--- src/rtl/atmo_light_est.sv ---
// Per-frame atmospheric-light estimator: tracks the brightest dark-channel pixel of each frame
// and blends its RGB into the A registers once per frame end.
module atmo_light_est #(
   parameter int DATA_WIDTH   = 8,
   parameter int IMG_WIDTH    = 320,
   parameter int IMG_HEIGHT   = 240,
   parameter int SMOOTH_SHIFT = 3,
   parameter int A_MIN        = 100
) (
   input  logic                  clk,
   input  logic                  rst,
   input  logic                  valid_in,
   input  logic [DATA_WIDTH-1:0] dark_in,
   input  logic [DATA_WIDTH-1:0] r_in,
   input  logic [DATA_WIDTH-1:0] g_in,
   input  logic [DATA_WIDTH-1:0] b_in,
   output logic [DATA_WIDTH-1:0] a_r,
   output logic [DATA_WIDTH-1:0] a_g,
   output logic [DATA_WIDTH-1:0] a_b,
   output logic                  a_valid,
   output logic [15:0]           frame_cnt
);

   localparam int XW = (IMG_WIDTH  > 1) ? $clog2(IMG_WIDTH)  : 1;
   localparam int YW = (IMG_HEIGHT > 1) ? $clog2(IMG_HEIGHT) : 1;
   localparam logic [XW-1:0]         X_LAST = XW'(IMG_WIDTH - 1);
   localparam logic [YW-1:0]         Y_LAST = YW'(IMG_HEIGHT - 1);
   localparam logic [DATA_WIDTH-1:0] AMIN_C = DATA_WIDTH'(A_MIN);

   typedef enum logic {
      ST_ACC = 1'b0,
      ST_UPD = 1'b1
   } state_t;

   state_t                state_r;
   logic [XW-1:0]         x_r;
   logic [YW-1:0]         y_r;
   logic [DATA_WIDTH-1:0] max_dark_r, max_r_r, max_g_r, max_b_r;
   logic [DATA_WIDTH-1:0] cand_r_r, cand_g_r, cand_b_r;
   logic                  first_frame_r;

   logic                  first_pix_s, last_pix_s, take_s;
   logic [DATA_WIDTH-1:0] sel_r_s, sel_g_s, sel_b_s;
   logic [DATA_WIDTH-1:0] upd_r_s, upd_g_s, upd_b_s;

   // IIR step in a signed DATA_WIDTH+1 difference; the result always lies between A and cand,
   // so truncating back to DATA_WIDTH bits cannot overflow.
   function automatic logic [DATA_WIDTH-1:0] smooth_f(
      input logic [DATA_WIDTH-1:0] cand,
      input logic [DATA_WIDTH-1:0] acc,
      input logic                  first
   );
      logic signed [DATA_WIDTH:0]   diff;
      logic signed [DATA_WIDTH:0]   step;
      logic signed [DATA_WIDTH+1:0] sum;
      logic [DATA_WIDTH-1:0]        res;
      diff = $signed({1'b0, cand}) - $signed({1'b0, acc});
      step = diff >>> SMOOTH_SHIFT;
      sum  = $signed({2'b00, acc}) + $signed({step[DATA_WIDTH], step});
      if (first) begin
         res = cand;
      end else begin
         res = sum[DATA_WIDTH-1:0];
      end
      if (res < AMIN_C) begin
         res = AMIN_C;
      end else begin
         res = res;
      end
      return res;
   endfunction

   // Pixel position decode and max-tracker selection, including the current pixel
   always_comb begin
      first_pix_s = (x_r == '0) && (y_r == '0);
      last_pix_s  = valid_in && (x_r == X_LAST) && (y_r == Y_LAST);
      take_s      = valid_in && (first_pix_s || (dark_in > max_dark_r));
      if (take_s) begin
         sel_r_s = r_in;
         sel_g_s = g_in;
         sel_b_s = b_in;
      end else begin
         sel_r_s = max_r_r;
         sel_g_s = max_g_r;
         sel_b_s = max_b_r;
      end
   end

   assign upd_r_s = smooth_f(cand_r_r, a_r, first_frame_r);
   assign upd_g_s = smooth_f(cand_g_r, a_g, first_frame_r);
   assign upd_b_s = smooth_f(cand_b_r, a_b, first_frame_r);

   // Raster position counters, frozen during input gaps
   always_ff @(posedge clk) begin
      if (rst) begin
         x_r <= '0;
         y_r <= '0;
      end else if (valid_in) begin
         if (x_r == X_LAST) begin
            x_r <= '0;
            y_r <= (y_r == Y_LAST) ? '0 : y_r + 1'b1;
         end else begin
            x_r <= x_r + 1'b1;
         end
      end
   end

   // Max tracker, ACC/UPD sequencing and registered A outputs
   always_ff @(posedge clk) begin
      if (rst) begin
         state_r       <= ST_ACC;
         max_dark_r    <= '0;
         max_r_r       <= '0;
         max_g_r       <= '0;
         max_b_r       <= '0;
         cand_r_r      <= '0;
         cand_g_r      <= '0;
         cand_b_r      <= '0;
         first_frame_r <= 1'b1;
         a_r           <= '1;
         a_g           <= '1;
         a_b           <= '1;
         a_valid       <= 1'b0;
         frame_cnt     <= 16'd0;
      end else begin
         a_valid <= 1'b0;
         if (take_s) begin
            max_dark_r <= dark_in;
            max_r_r    <= r_in;
            max_g_r    <= g_in;
            max_b_r    <= b_in;
         end
         case (state_r)
            ST_ACC: begin
               if (last_pix_s) begin
                  cand_r_r   <= sel_r_s;
                  cand_g_r   <= sel_g_s;
                  cand_b_r   <= sel_b_s;
                  max_dark_r <= '0;
                  state_r    <= ST_UPD;
               end
            end
            ST_UPD: begin
               a_r           <= upd_r_s;
               a_g           <= upd_g_s;
               a_b           <= upd_b_s;
               a_valid       <= 1'b1;
               frame_cnt     <= frame_cnt + 16'd1;
               first_frame_r <= 1'b0;
               state_r       <= ST_ACC;
            end
            default: state_r <= ST_ACC;
         endcase
      end
   end

endmodule
--- config.mk ---
export PLATFORM = ihp-sg13g2
export DESIGN_NAME = atmo_light_est
export DESIGN_NICKNAME = d
export VERILOG_FILES = /design/src/rtl/atmo_light_est.sv
export SDC_FILE = /design/constraint.sdc
export NUM_CORES = 1
export LEC_CHECK = 0
export BUFFER_PORTS_ARGS = -buffer_cell sg13g2_buf_2
export CORE_ASPECT_RATIO = 1.4
export CORE_MARGIN = 20
export CORE_UTILIZATION = 55
export CTS_CLUSTER_DIAMETER = 30
export DETAILED_ROUTE_END_ITERATION = 10
export PLACE_DENSITY = 0.84
export SLEW_MARGIN = 20
export SYNTH_ARGS = -nofsm -noshare
export SYNTH_HDL_FRONTEND = slang
export SYNTH_SLANG_ARGS = --single-unit
--- constraint.sdc ---
create_clock -name clk -period 2.5 [get_ports clk]
set_input_delay 0.625 -clock clk [delete_from_list [all_inputs] [get_ports clk]]
set_output_delay 0.625 -clock clk [all_outputs]
set_load 0.02 [all_outputs]
==> results of run 1 <==
[through the flow]
| stage | area [um2] | utilization | hold slack, ns | power, mW | cells |
|---|---|---|---|---|---|
| after floorplan | 15570 | - | 0.2850 | 2.637 | 1131 |
| after global placement | 16300 | 0.6259 | 0.3081 | 2.692 | 1217 |
| after detailed placement | 16300 | 0.6259 | 0.3130 | 2.697 | 1217 |
| after CTS | 17860 | 0.6861 | 0.3201 | 5.358 | 1278 |
| after global routing | 18140 | 0.6967 | 0.3463 | 5.486 | 1302 |
| final | 18140 | 0.6967 | 0.3266 | 5.359 | 1302 |
[registers in the layout (all words and copies together), names as in the netlist]
name           cells
a_b                8
a_g                8
a_r                8
a_valid            1
cand_b_r           8
cand_g_r           8
cand_r_r           8
first_frame_r      1
frame_cnt         16
max_b_r            8
max_dark_r         8
max_g_r            8
max_r_r            8
state_r            1
x_r                9
y_r                8
[logic make-up (layout without fill, tap and decap cells)]
group / count (synthesis) / after routing / synth area share
muxes: 43 / 43 / 0.05295
buffers and inverters: 139 / 310 / 0.07056
AOI/OAI and AO/OA: 227 / 227 / 0.1661
xor gates and xnor gates: 77 / 77 / 0.07586
DFF: 116 / 116 / 0.3857
other: 1 / 116 / 0.0004926
and+or+nand+nor: 413 / 413 / 0.2484
[final timing paths]
| path | to | cells past startpoint |
|---|---|---|
| min | frame_cnt[15] | 2 |
| max | a_g[0] | 15 |
| min reg2reg | frame_cnt[15] | 2 |
| max reg2reg | a_g[0] | 15 |
[cell type report]
class | instances | area (um2) | share of cell area
inverters | 55 | 299.4 | 0.01650
flip-flops and latches | 116 | 5688 | 0.3136
repair buffers | 194 | 1653 | 0.09113
clock inverters | 12 | 65.32 | 0.003601
multi-input cells | 760 | 8087 | 0.4458
clock buffers | 49 | 1504 | 0.08292
tie cells | 116 | 841.9 | 0.04641
[layer usage]
layer	vias to the layer above	wire, um
Metal5	-	34
Metal4	6	2252
Metal3	388	12010
Metal2	3534	17480
Metal1	4024	-
[power breakdown]
| part | internal (mW) | switching [mW] | total [mW] |
|---|---|---|---|
| clock | 1.91 | 0.763 | 2.67 |
| sequential | 2.50 | 0.0105 | 2.51 |
| combinational | 0.0826 | 0.0942 | 0.177 |
| total | 4.49 | 0.867 | 5.36 |
[critical path: stages, from the launching register on]
cell and delay (ns):
dfrbpq_1 0.22, inv_1 0.14, nor2_1 0.19, a221oi_1 0.10, o21ai_1 0.17, xnor2_1 0.17, nor2b_2 0.18, a21oi_1 0.09
a221oi_1 0.24, buf_1 0.13, nand2b_1 0.07, o21ai_1 0.06, a221oi_1 0.16, buf_2 0.13, a21oi_2 0.09, a21o_1 0.15
[cell usage in the layout (no fill, tap or decap), types with 37 or more instances in the layout]
master	netlist	final
tiehi	1	116
dfrbpq_1	116	113
buf_1	50	100
nor2_1	100	98
buf_2	28	87
inv_1	55	67
o21ai_1	67	67
nand2_1	64	64
xnor2_1	57	57
a21oi_1	61	57
and2_1	57	57
a21o_1	45	44
mux2_1	43	43
nor3_1	42	38
buf_8	4	37
[cell usage after synthesis (all sizes together)]
cell,number
dfrbpq,116
nor2,101
buf,84
o21ai,67
nand2,65
a21oi,64
and2,57
xnor2,57
inv,55
a21o,45
nor3,44
mux2,43
nand3,33
a221oi,32
nand2b,25
nor2b,25
xor2,20
a22oi,19
nor4,14
nand4,13
and3,11
or2,9
or3,6
and4,5
or4,4
nand3b,1
tiehi,1
[what timing repair did]
action,4_1_cts,5_1_grt
setup endpoints to repair,0,21
resized for setup,0,22
setup buffers,0,24
==> results.tsv, run 1 <==
stage	metric	value	unit
worst_setup_path	Setup crit end kind	flip-flop	
place	final estimated routing congestion in global placement	0.5242	
sta	setup ws final	0.08340	ns
finish	Area Growth Syn to Fin	23.10	%
global_route	initial antenna violation count	0	
run	# Max-Cap Violations	0	
route	routed len/inst	24.40	um
sta	final hold viol count	0	
finish	Fillers	1229	
global_route	grt Metal3 use	0.1335	
global_route	largest net degree at the start of global routing	17	
synthesis	#FFs+latches synth	116	
finish	share of cells above drive strength 1	0.1321	
sta	max-fanout violation count	1	
route	via/cell ratio	6.108	
place	DP Worst Slack	0.1085	ns
worst_setup_path	Arrival @ worst endpoint	2.66	ns
global_route	number of global-route vias before repair	7454	
sta	max-slew violation count	0	
global_route	Metal4 usage	0.003111	
clock_tree	worst skew pair latency	0.37	ns
floorplan	IO Count	76	
floorplan	die width	178.3	um
place	Final HPWL DP	23470	um
floorplan	Well Taps	0	
sta	f_max	413.8	MHz
floorplan	Die ar.	0.04167	mm2
synthesis	post-synth top area share	0.3857	
sta	final worst path period need	2.417	ns
global_route	global route hottest layer	Metal2	
clock_tree	Sink Count	116	
floorplan	Initial Utilization	0.5659	
global_route	first-pass GRT wire length	49210	um
power	peak supply drop	9.494	mV
run_status	status	finished with violations	
clock_tree	Post-CTS Hold Buffers	0	
worst_setup_path	critical path class	reg -> reg	
clock_tree	clock buffer count from CTS	49	
worst_setup_path	Setup crit start kind	flip-flop	
worst_setup_path	reg2reg setup slack	0.08	ns
clock_tree	Bufs on Longest Clock Path	3	
run_status	failing checks	fanout limit	
route	routed vias	7952	
sta	setup skew after layout	0.007240	ns
hold_path	hold crit path type	reg -> reg	
hold_path	HP Start	frame_cnt[15]	
floorplan	row count	50	
global_route	Tot GR Track Use	0.1011	
synthesis	Seq/Total Area, Yosys	0.3857	
worst_setup_path	CP required	2.74	ns
clock_tree	root buffer cell	buf_8	
sta	final setup fails	0	
route	drt first pass iters	6	
synthesis	Synth Warn #	1	
global_route	grt Metal2 use	0.2847	
route	antenna-violating nets left	0	
clock_tree	clk slew on worst S/H paths	0.03	ns
power	Leak Pwr	615.1	nW
route	drt initial violations	757	
synthesis	synth top area cells	dfrbpq_1, xnor2_1, mux2_1, nor2_1, o21ai_1	
floorplan	Die Y	233.7	um
power	pwr/cell area	295.5	mW/mm2
synthesis	netlist area before placement	0.01473	mm2
clock_tree	htree depth	5	
sta	slew of the pin with the lowest slew margin	0.4250	ns
finish	final net count	1327	
synthesis	syn avg cell area	14.50	um2
route	Routed WL	31770	um
global_route	GRT overflow	0	
place	PortBufs	75	
synthesis	Yosys top cell by area	dfrbpq_1	
route	DRC	0	
worst_setup_path	Critical Path Fanout Max	5	
sta	Fin Setup TNS	0	ns
worst_setup_path	CP startpoint	cand_g_r[3]	
synthesis	Cells after Synth	1016	
synthesis	Distinct cells, synth	36	
floorplan	core footprint	0.02604	mm2
sta	period utilisation layout	0.9666	
sta	Worst slew margin	0.8305	
finish	Antenna diodes	0	
worst_setup_path	worst r2r src	cand_g_r[3]	
clock_tree	CTS tree	done	
No activity file was read; power rests on OpenSTA's default activity.
==> inputs of run 2 (changes only) <==
==> constraint.sdc (replaced) <==
create_clock -name clk -period 2.5 [get_ports clk]
set_input_delay 0.375 -clock clk [delete_from_list [all_inputs] [get_ports clk]]
set_output_delay 0.375 -clock clk [all_outputs]
set_load 0.02 [all_outputs]
==> run 2 against run 1 <==
- the run still ends with fanout limit unresolved
- final cell count down 1.5%
- wire length down 3.7%
- combinational power down 7%
- flip-flop and latch count unchanged
- maximum frequency up 1.1%
- global-route usage down 0.21 points
- total power down 0.47%
- sequential power about the same
- clock-buffer cell count unchanged
- clock skew up 0.0017 ns
- critical path depth unchanged
- highest routed layer unchanged
==> results.tsv, run 2 (synthesized netlist as in run 1, its figures left out) <==
stage	metric	value	unit	change
finish	Reg area	0.005692	mm2	about the same
place	DP Worst Slack	0.03930	ns	-0.06920 ns
global_route	GRT overflow	0		unchanged
power	peak supply drop	4.108	mV	-57%
global_route	first-pass GRT wire length	48350	um	-1.8%
worst_setup_path	CP required	2.72	ns	-0.02 ns
place	final estimated routing congestion in global placement	0.5431		+3.6%
worst_setup_path	Setup crit start kind	flip-flop		
sta	max-slew violation count	0		unchanged
worst_setup_path	Arrival @ worst endpoint	2.61	ns	-0.05 ns
clock_tree	CTS tree	done		
clock_tree	clk slew on worst S/H paths	0.02	ns	about the same
floorplan	core footprint	0.02604	mm2	unchanged
route	Routed WL	30610	um	-3.7%
power	internal power	4.485	mW	-0.13%
place	Final HPWL DP	23150	um	-1.4%
sta	f_max	418.4	MHz	+1.1%
floorplan	Initial Utilization	0.5659		unchanged
finish	final net count	1307		-1.5%
global_route	largest net degree at the start of global routing	17		unchanged
clock_tree	Bufs on Longest Clock Path	3		unchanged
floorplan	IO Count	76		unchanged
finish	Area Growth Syn to Fin	21.82	%	
floorplan	row count	50		unchanged
finish	Largest register FFs	16		unchanged
finish	multi-input logic area	0.008083	mm2	about the same
run_status	failing checks	fanout limit		
route	drt initial violations	523		-31%
power	Comb pwr share	0.031		-0.002
floorplan	Well Taps	0		unchanged
finish	commonest non-fill, non-tap cell in the layout	tiehi		
finish	Antenna diodes	0		unchanged
clock_tree	Post-CTS Hold Buffers	0		unchanged
power	sw frac	0.1590		-0.002845
finish	largest registers	frame_cnt: 16 flops, x_r: 9 flops		
sta	final worst path period need	2.390	ns	-0.02652 ns
power	P_sw	848.0	uW	-2.2%
sta	max-fanout violation count	1		unchanged
clock_tree	htree depth	5		unchanged
sta	slew of the pin with the lowest slew margin	0.3771	ns	-0.04792 ns
global_route	initial antenna violation count	0		unchanged
clock_tree	Sink Count	116		unchanged
route	DRC	0		unchanged
finish	largest reg by FF count	frame_cnt		
worst_setup_path	Critical Path Fanout Max	5		unchanged
sta	Fin Setup TNS	0	ns	unchanged
worst_setup_path	Setup crit end kind	flip-flop		
route	via/cell ratio	6.069		-0.62%
run_status	status	finished with violations		
place	PortBufs	75		unchanged
clock_tree	worst skew pair latency	0.36	ns	about the same
power	pwr/cell area	297.2	mW/mm2	+0.57%
sta	setup skew after layout	0.008895	ns	+0.001655 ns
finish	share of cells above drive strength 1	0.1349		+0.002841
floorplan	die width	178.3	um	unchanged
power	Clock power frac	0.498		about the same
power	sequential share of power	0.471		+0.002
sta	final setup fails	0		unchanged
finish	Fillers	1270		+3.3%
route	routed vias	7781		-2.2%
sta	Worst slew margin	0.8496		+0.01911
run	# Max-Cap Violations	0		unchanged
power	Leak Pwr	619.4	nW	+0.70%
power	Tot Pwr	5.334	mW	-0.47%
floorplan	Die Y	233.7	um	unchanged
finish	most frequent cells in the layout	tiehi, dfrbpq_1, nor2_1		
route	antenna-violating nets left	0		unchanged
finish	post-layout util	0.6894		-0.007247
worst_setup_path	critical path class	reg -> reg		
sta	Fin Hold WS	0.2439	ns	-0.08271 ns
route	drt first pass iters	5		-1
global_route	Tot GR Track Use	0.09904		-0.002111
global_route	number of global-route vias before repair	7478		+0.32%
route	routed len/inst	23.88	um	-2.2%
sta	final hold viol count	0		unchanged
sta	period utilisation layout	0.9560		-0.01061
hold_path	hold crit path type	in -> reg		
clock_tree	root buffer cell	buf_8		
clock_tree	clock buffer count from CTS	49		unchanged
floorplan	Die ar.	0.04167	mm2	unchanged
sta	setup ws final	0.1099	ns	+0.02652 ns
-- run 2: power groups by stage --
stage | Clock (mW) | Sequential [mW] | Combinational (mW)
final | 2.66 | 2.51 | 0.165
after global routing | 2.78 | 2.51 | 0.183
after CTS | 2.68 | 2.51 | 0.161
after detailed placement | 0 | 2.53 | 0.159
after global placement | 0 | 2.53 | 0.156
after floorplan | 0 | 2.53 | 0.111
-- run 2: stage by stage --
step	instances	area, um2
final	1282	17950
after global routing	1282	17950
after CTS	1263	17700
after detailed placement	1202	16130
after global placement	1202	16130
after floorplan	1131	15570
-- run 2: layer usage --
metal	GRT usage	up-vias	routed length [um]
Metal1	-	3991	-
Metal2	0.2667	3489	16590
Metal3	0.1389	299	12200
Metal4	0.004721	2	1809
Metal5	0	-	8
-- run 2: worst paths after layout --
path / from / endpoint / slack (ns) / depth (start not counted)
max: a_g[0] / a_g[7] / 0.11 / 15
min: valid_in / x_r[0] / 0.24 / 3
max reg2reg: a_g[0] / a_g[7] / 0.11 / 15
min reg2reg: frame_cnt[15] / frame_cnt[15] / 0.32 / 2
-- run 2: repair_timing --
action,CTS,global route
resized for setup,0,31
setup endpoints to repair,0,24
setup buffers,0,19
hold endpoints to repair,0,0
-- run 2: area by class of cell --
cell class,instances,area share
Inverter,55,0.01698
Timing Repair Buffer,174,0.08127
Clock buffer,49,0.08380
Sequential cell,116,0.3171
Clock inverter,12,0.003639
Multi-Input combinational cell,760,0.4503
Tie cell,116,0.04690
-- run 2: worst max-delay path, stage by stage, from the launching register on --
cell and delay, ns:
dfrbpq_2 0.21, nor2b_1 0.11, o21ai_1 0.12, a21o_1 0.16
buf_1 0.07, a21oi_1 0.13, mux2_1 0.21, nor3_2 0.15
nor3_2 0.08, a221oi_1 0.25, nor2b_2 0.17, o21ai_1 0.07
a221oi_1 0.25, buf_1 0.16, buf_1 0.08, a22oi_1 0.05
==> inputs of run 3 (changes only) <==
Settings changed: CELL_PAD_IN_SITES_DETAIL_PLACEMENT set to 0, CELL_PAD_IN_SITES_GLOBAL_PLACEMENT set to 1, CORE_MARGIN 20 to 35, CORE_UTILIZATION 55 to 43, PLACE_DENSITY 0.84 to 0.83, RECOVER_POWER set to 100.
==> run 3 against run 2 <==
- critical path depth is 1 lower
- critical endpoint is now a_g[0]
- worst setup slack better by 0.063 ns
- hold slack worse by 0.012 ns
- largest power group unchanged
- critical path type unchanged
- sequential power hardly changed
- register-to-register slack better by 0.06 ns
- first-iteration DRC count is 23% lower
- global-route usage is 3.5 points lower
- clock skew is 0.00074 ns higher
- combinational power is 3% lower
- via count is 0.53% higher
- non-clock buffer count is 19 higher
- wire length is 6.3% higher
- largest cell class unchanged
- the run still ends with fanout limit unresolved
==> results.tsv, run 3 (synthesized netlist as in run 1, its figures left out) <==
stage	metric	value	unit	change
route	routed vias	7822		+0.53%
route	DRC	0		unchanged
finish	largest registers	frame_cnt: 16 flops, x_r: 9 flops		
sta	max-fanout violation count	1		unchanged
finish	Non-Filler Instances	1301		+1.5%
clock_tree	Sink Count	116		unchanged
floorplan	Well Taps	0		unchanged
floorplan	core footprint	0.03361	mm2	+29%
floorplan	Die Y	289.0	um	+24%
run_status	failing checks	fanout limit		
worst_setup_path	CP required	2.74	ns	+0.02 ns
sta	setup skew after layout	0.009633	ns	+0.0007386 ns
route	antenna-violating nets left	0		unchanged
sta	Fin Hold WS	0.2322	ns	-0.01175 ns
hold_path	hold crit path type	in -> reg		
clock_tree	CTS tree	done		
clock_tree	htree depth	5		unchanged
floorplan	Die ar.	0.06545	mm2	+57%
sta	f_max	429.7	MHz	+2.7%
worst_setup_path	Critical Path Fanout Max	5		unchanged
hold_path	hold depth	3		unchanged
global_route	number of global-route vias before repair	7511		+0.44%
route	drt initial violations	404		-23%
finish	Antenna diodes	0		unchanged
worst_setup_path	Setup crit end kind	flip-flop		
sta	final hold viol count	0		unchanged
floorplan	Initial Utilization	0.4384		-0.1275
place	DP Area	0.01622	mm2	+0.57%
finish	most frequent cells in the layout	buf_1, tiehi, dfrbpq_1		
global_route	largest net degree at the start of global routing	17		unchanged
worst_setup_path	Setup crit start kind	flip-flop		
sta	period utilisation layout	0.9310		-0.02506
sta	final setup fails	0		unchanged
floorplan	IO Count	76		unchanged
global_route	Tot GR Track Use	0.06417		-0.03487
place	PortBufs	75		unchanged
power	pwr/cell area	298.5	mW/mm2	+0.44%
sta	max-slew violation count	0		unchanged
place	DP Cell Count	1215		+1.1%
worst_setup_path	reg2reg setup slack	0.17	ns	+0.06 ns
route	via/cell ratio	6.012		-0.94%
worst_setup_path	worst r2r src	a_g[0]		
global_route	GRT overflow	0		unchanged
finish	Largest register FFs	16		unchanged
hold_path	HP Start	valid_in		
worst_setup_path	reg-to-reg endpoint	a_g[0]		
clock_tree	clock buffer count from CTS	49		unchanged
route	Routed WL	32550	um	+6.3%
finish	largest reg by FF count	frame_cnt		
finish	final instance area	0.01793	mm2	about the same
floorplan	row count	57		+14%
power	Leak Pwr	1066	nW	+72%
clock_tree	Post-CTS Hold Buffers	0		unchanged
clock_tree	Bufs on Longest Clock Path	3		unchanged
floorplan	die width	226.5	um	+27%
global_route	first-pass GRT wire length	49720	um	+2.8%
finish	post-layout util	0.5335		-0.1559
sta	final worst path period need	2.327	ns	-0.06265 ns
run	# Max-Cap Violations	0		unchanged
power	Tot Pwr	5.352	mW	+0.34%
hold_path	Hold Crit Endpoint	x_r[0]		
route	drt first pass iters	4		-1
worst_setup_path	Arrival @ worst endpoint	2.57	ns	-0.04 ns
finish	final net count	1326		+1.5%
route	routed len/inst	25.02	um	+4.8%
worst_setup_path	critical path class	reg -> reg		
finish	commonest non-fill, non-tap cell in the layout	buf_1		
global_route	initial antenna violation count	0		unchanged
sta	slew of the pin with the lowest slew margin	0.3596	ns	-0.01749 ns
route	wl on Metal2	17490	um	+5.4%
run_status	status	finished with violations		
route	Metal4 wire len	1537	um	-15%
worst_setup_path	r2r worst-path depth	14		-1
finish	share of cells above drive strength 1	0.08993		-0.04501
clock_tree	clk slew on worst S/H paths	0.02	ns	about the same
place	final estimated routing congestion in global placement	0.5066		-6.7%
finish	Area Growth Syn to Fin	21.71	%	about the same
clock_tree	worst skew pair latency	0.37	ns	about the same
power	peak supply drop	5.498	mV	+34%
sta	Worst slew margin	0.8566		+0.006975
route	Metal3 WL	13520	um	+11%
clock_tree	root buffer cell	buf_8		
place	Final HPWL DP	25740	um	+11%
## run 3: worst max-delay path by stage
| stage | startpoint | endpoint | cells after the start |
|---|---|---|---|
| 2_1_floorplan | a_g[2] | a_g[0] | 16 |
| 3_3_place_gp | a_r[4] | a_r[6] | 13 |
| 3_5_place_dp | a_r[4] | a_r[6] | 13 |
| 4_1_cts | a_r[4] | a_r[6] | 13 |
| 5_1_grt | a_r[0] | a_r[6] | 15 |
| 6_report | a_g[0] | a_g[0] | 14 |
## run 3: critical path, stage by stage, from the launching register on
cell      delay [ns]
dfrbpq_1        0.19
nor2b_1         0.11
o21ai_1         0.13
a21o_1          0.15
a221oi_1        0.19
xnor2_1         0.19
a221oi_1        0.24
nor3_2          0.08
a221oi_1        0.20
buf_2           0.15
a21oi_1         0.07
or4_1           0.24
nand3_1         0.06
a21oi_2         0.09
a21o_1          0.13
## run 3: layout make-up
type,instances,area (um2)
Inverter,55,303.0
Tie cell,116,841.9
Fill cell,1973,15680
Clock buffer,49,1504
Sequential cell,116,5688
Clock inverter,12,65.32
Multi-Input combinational cell,760,8043
Timing Repair Buffer,193,1488
## run 3: through the flow
step / setup TNS (ns) / setup WS, ns
2_1_floorplan: 0 / 0.2270
3_3_place_gp: 0 / 0.08130
3_5_place_dp: -0.001301 / -0.001301
4_1_cts: 0 / 0.03427
5_1_grt: -0.002081 / -0.002081
6_report: 0 / 0.1726
## run 3: timing repair
item                                    CTS  global route
resized for setup                         0            17
endpoints found under the setup margin    1            16
pin swaps                                 1            19
gates cloned                              0             0
setup buffers                             2            23
## run 3: routing by layer
layer / global-route usage / up-vias / part of all wire
Metal1: - / 4021 / -
Metal2: 0.1633 / 3576 / 0.54
Metal3: 0.09607 / 225 / 0.42
Metal4: 0.004145 / 0 / 0.047
Metal5: 0 / - / 0
## run 3: power breakdown
group	switching, mW	internal [mW]
clock network	0.773	1.91
logic	0.0851	0.0745
registers	0.00973	2.50
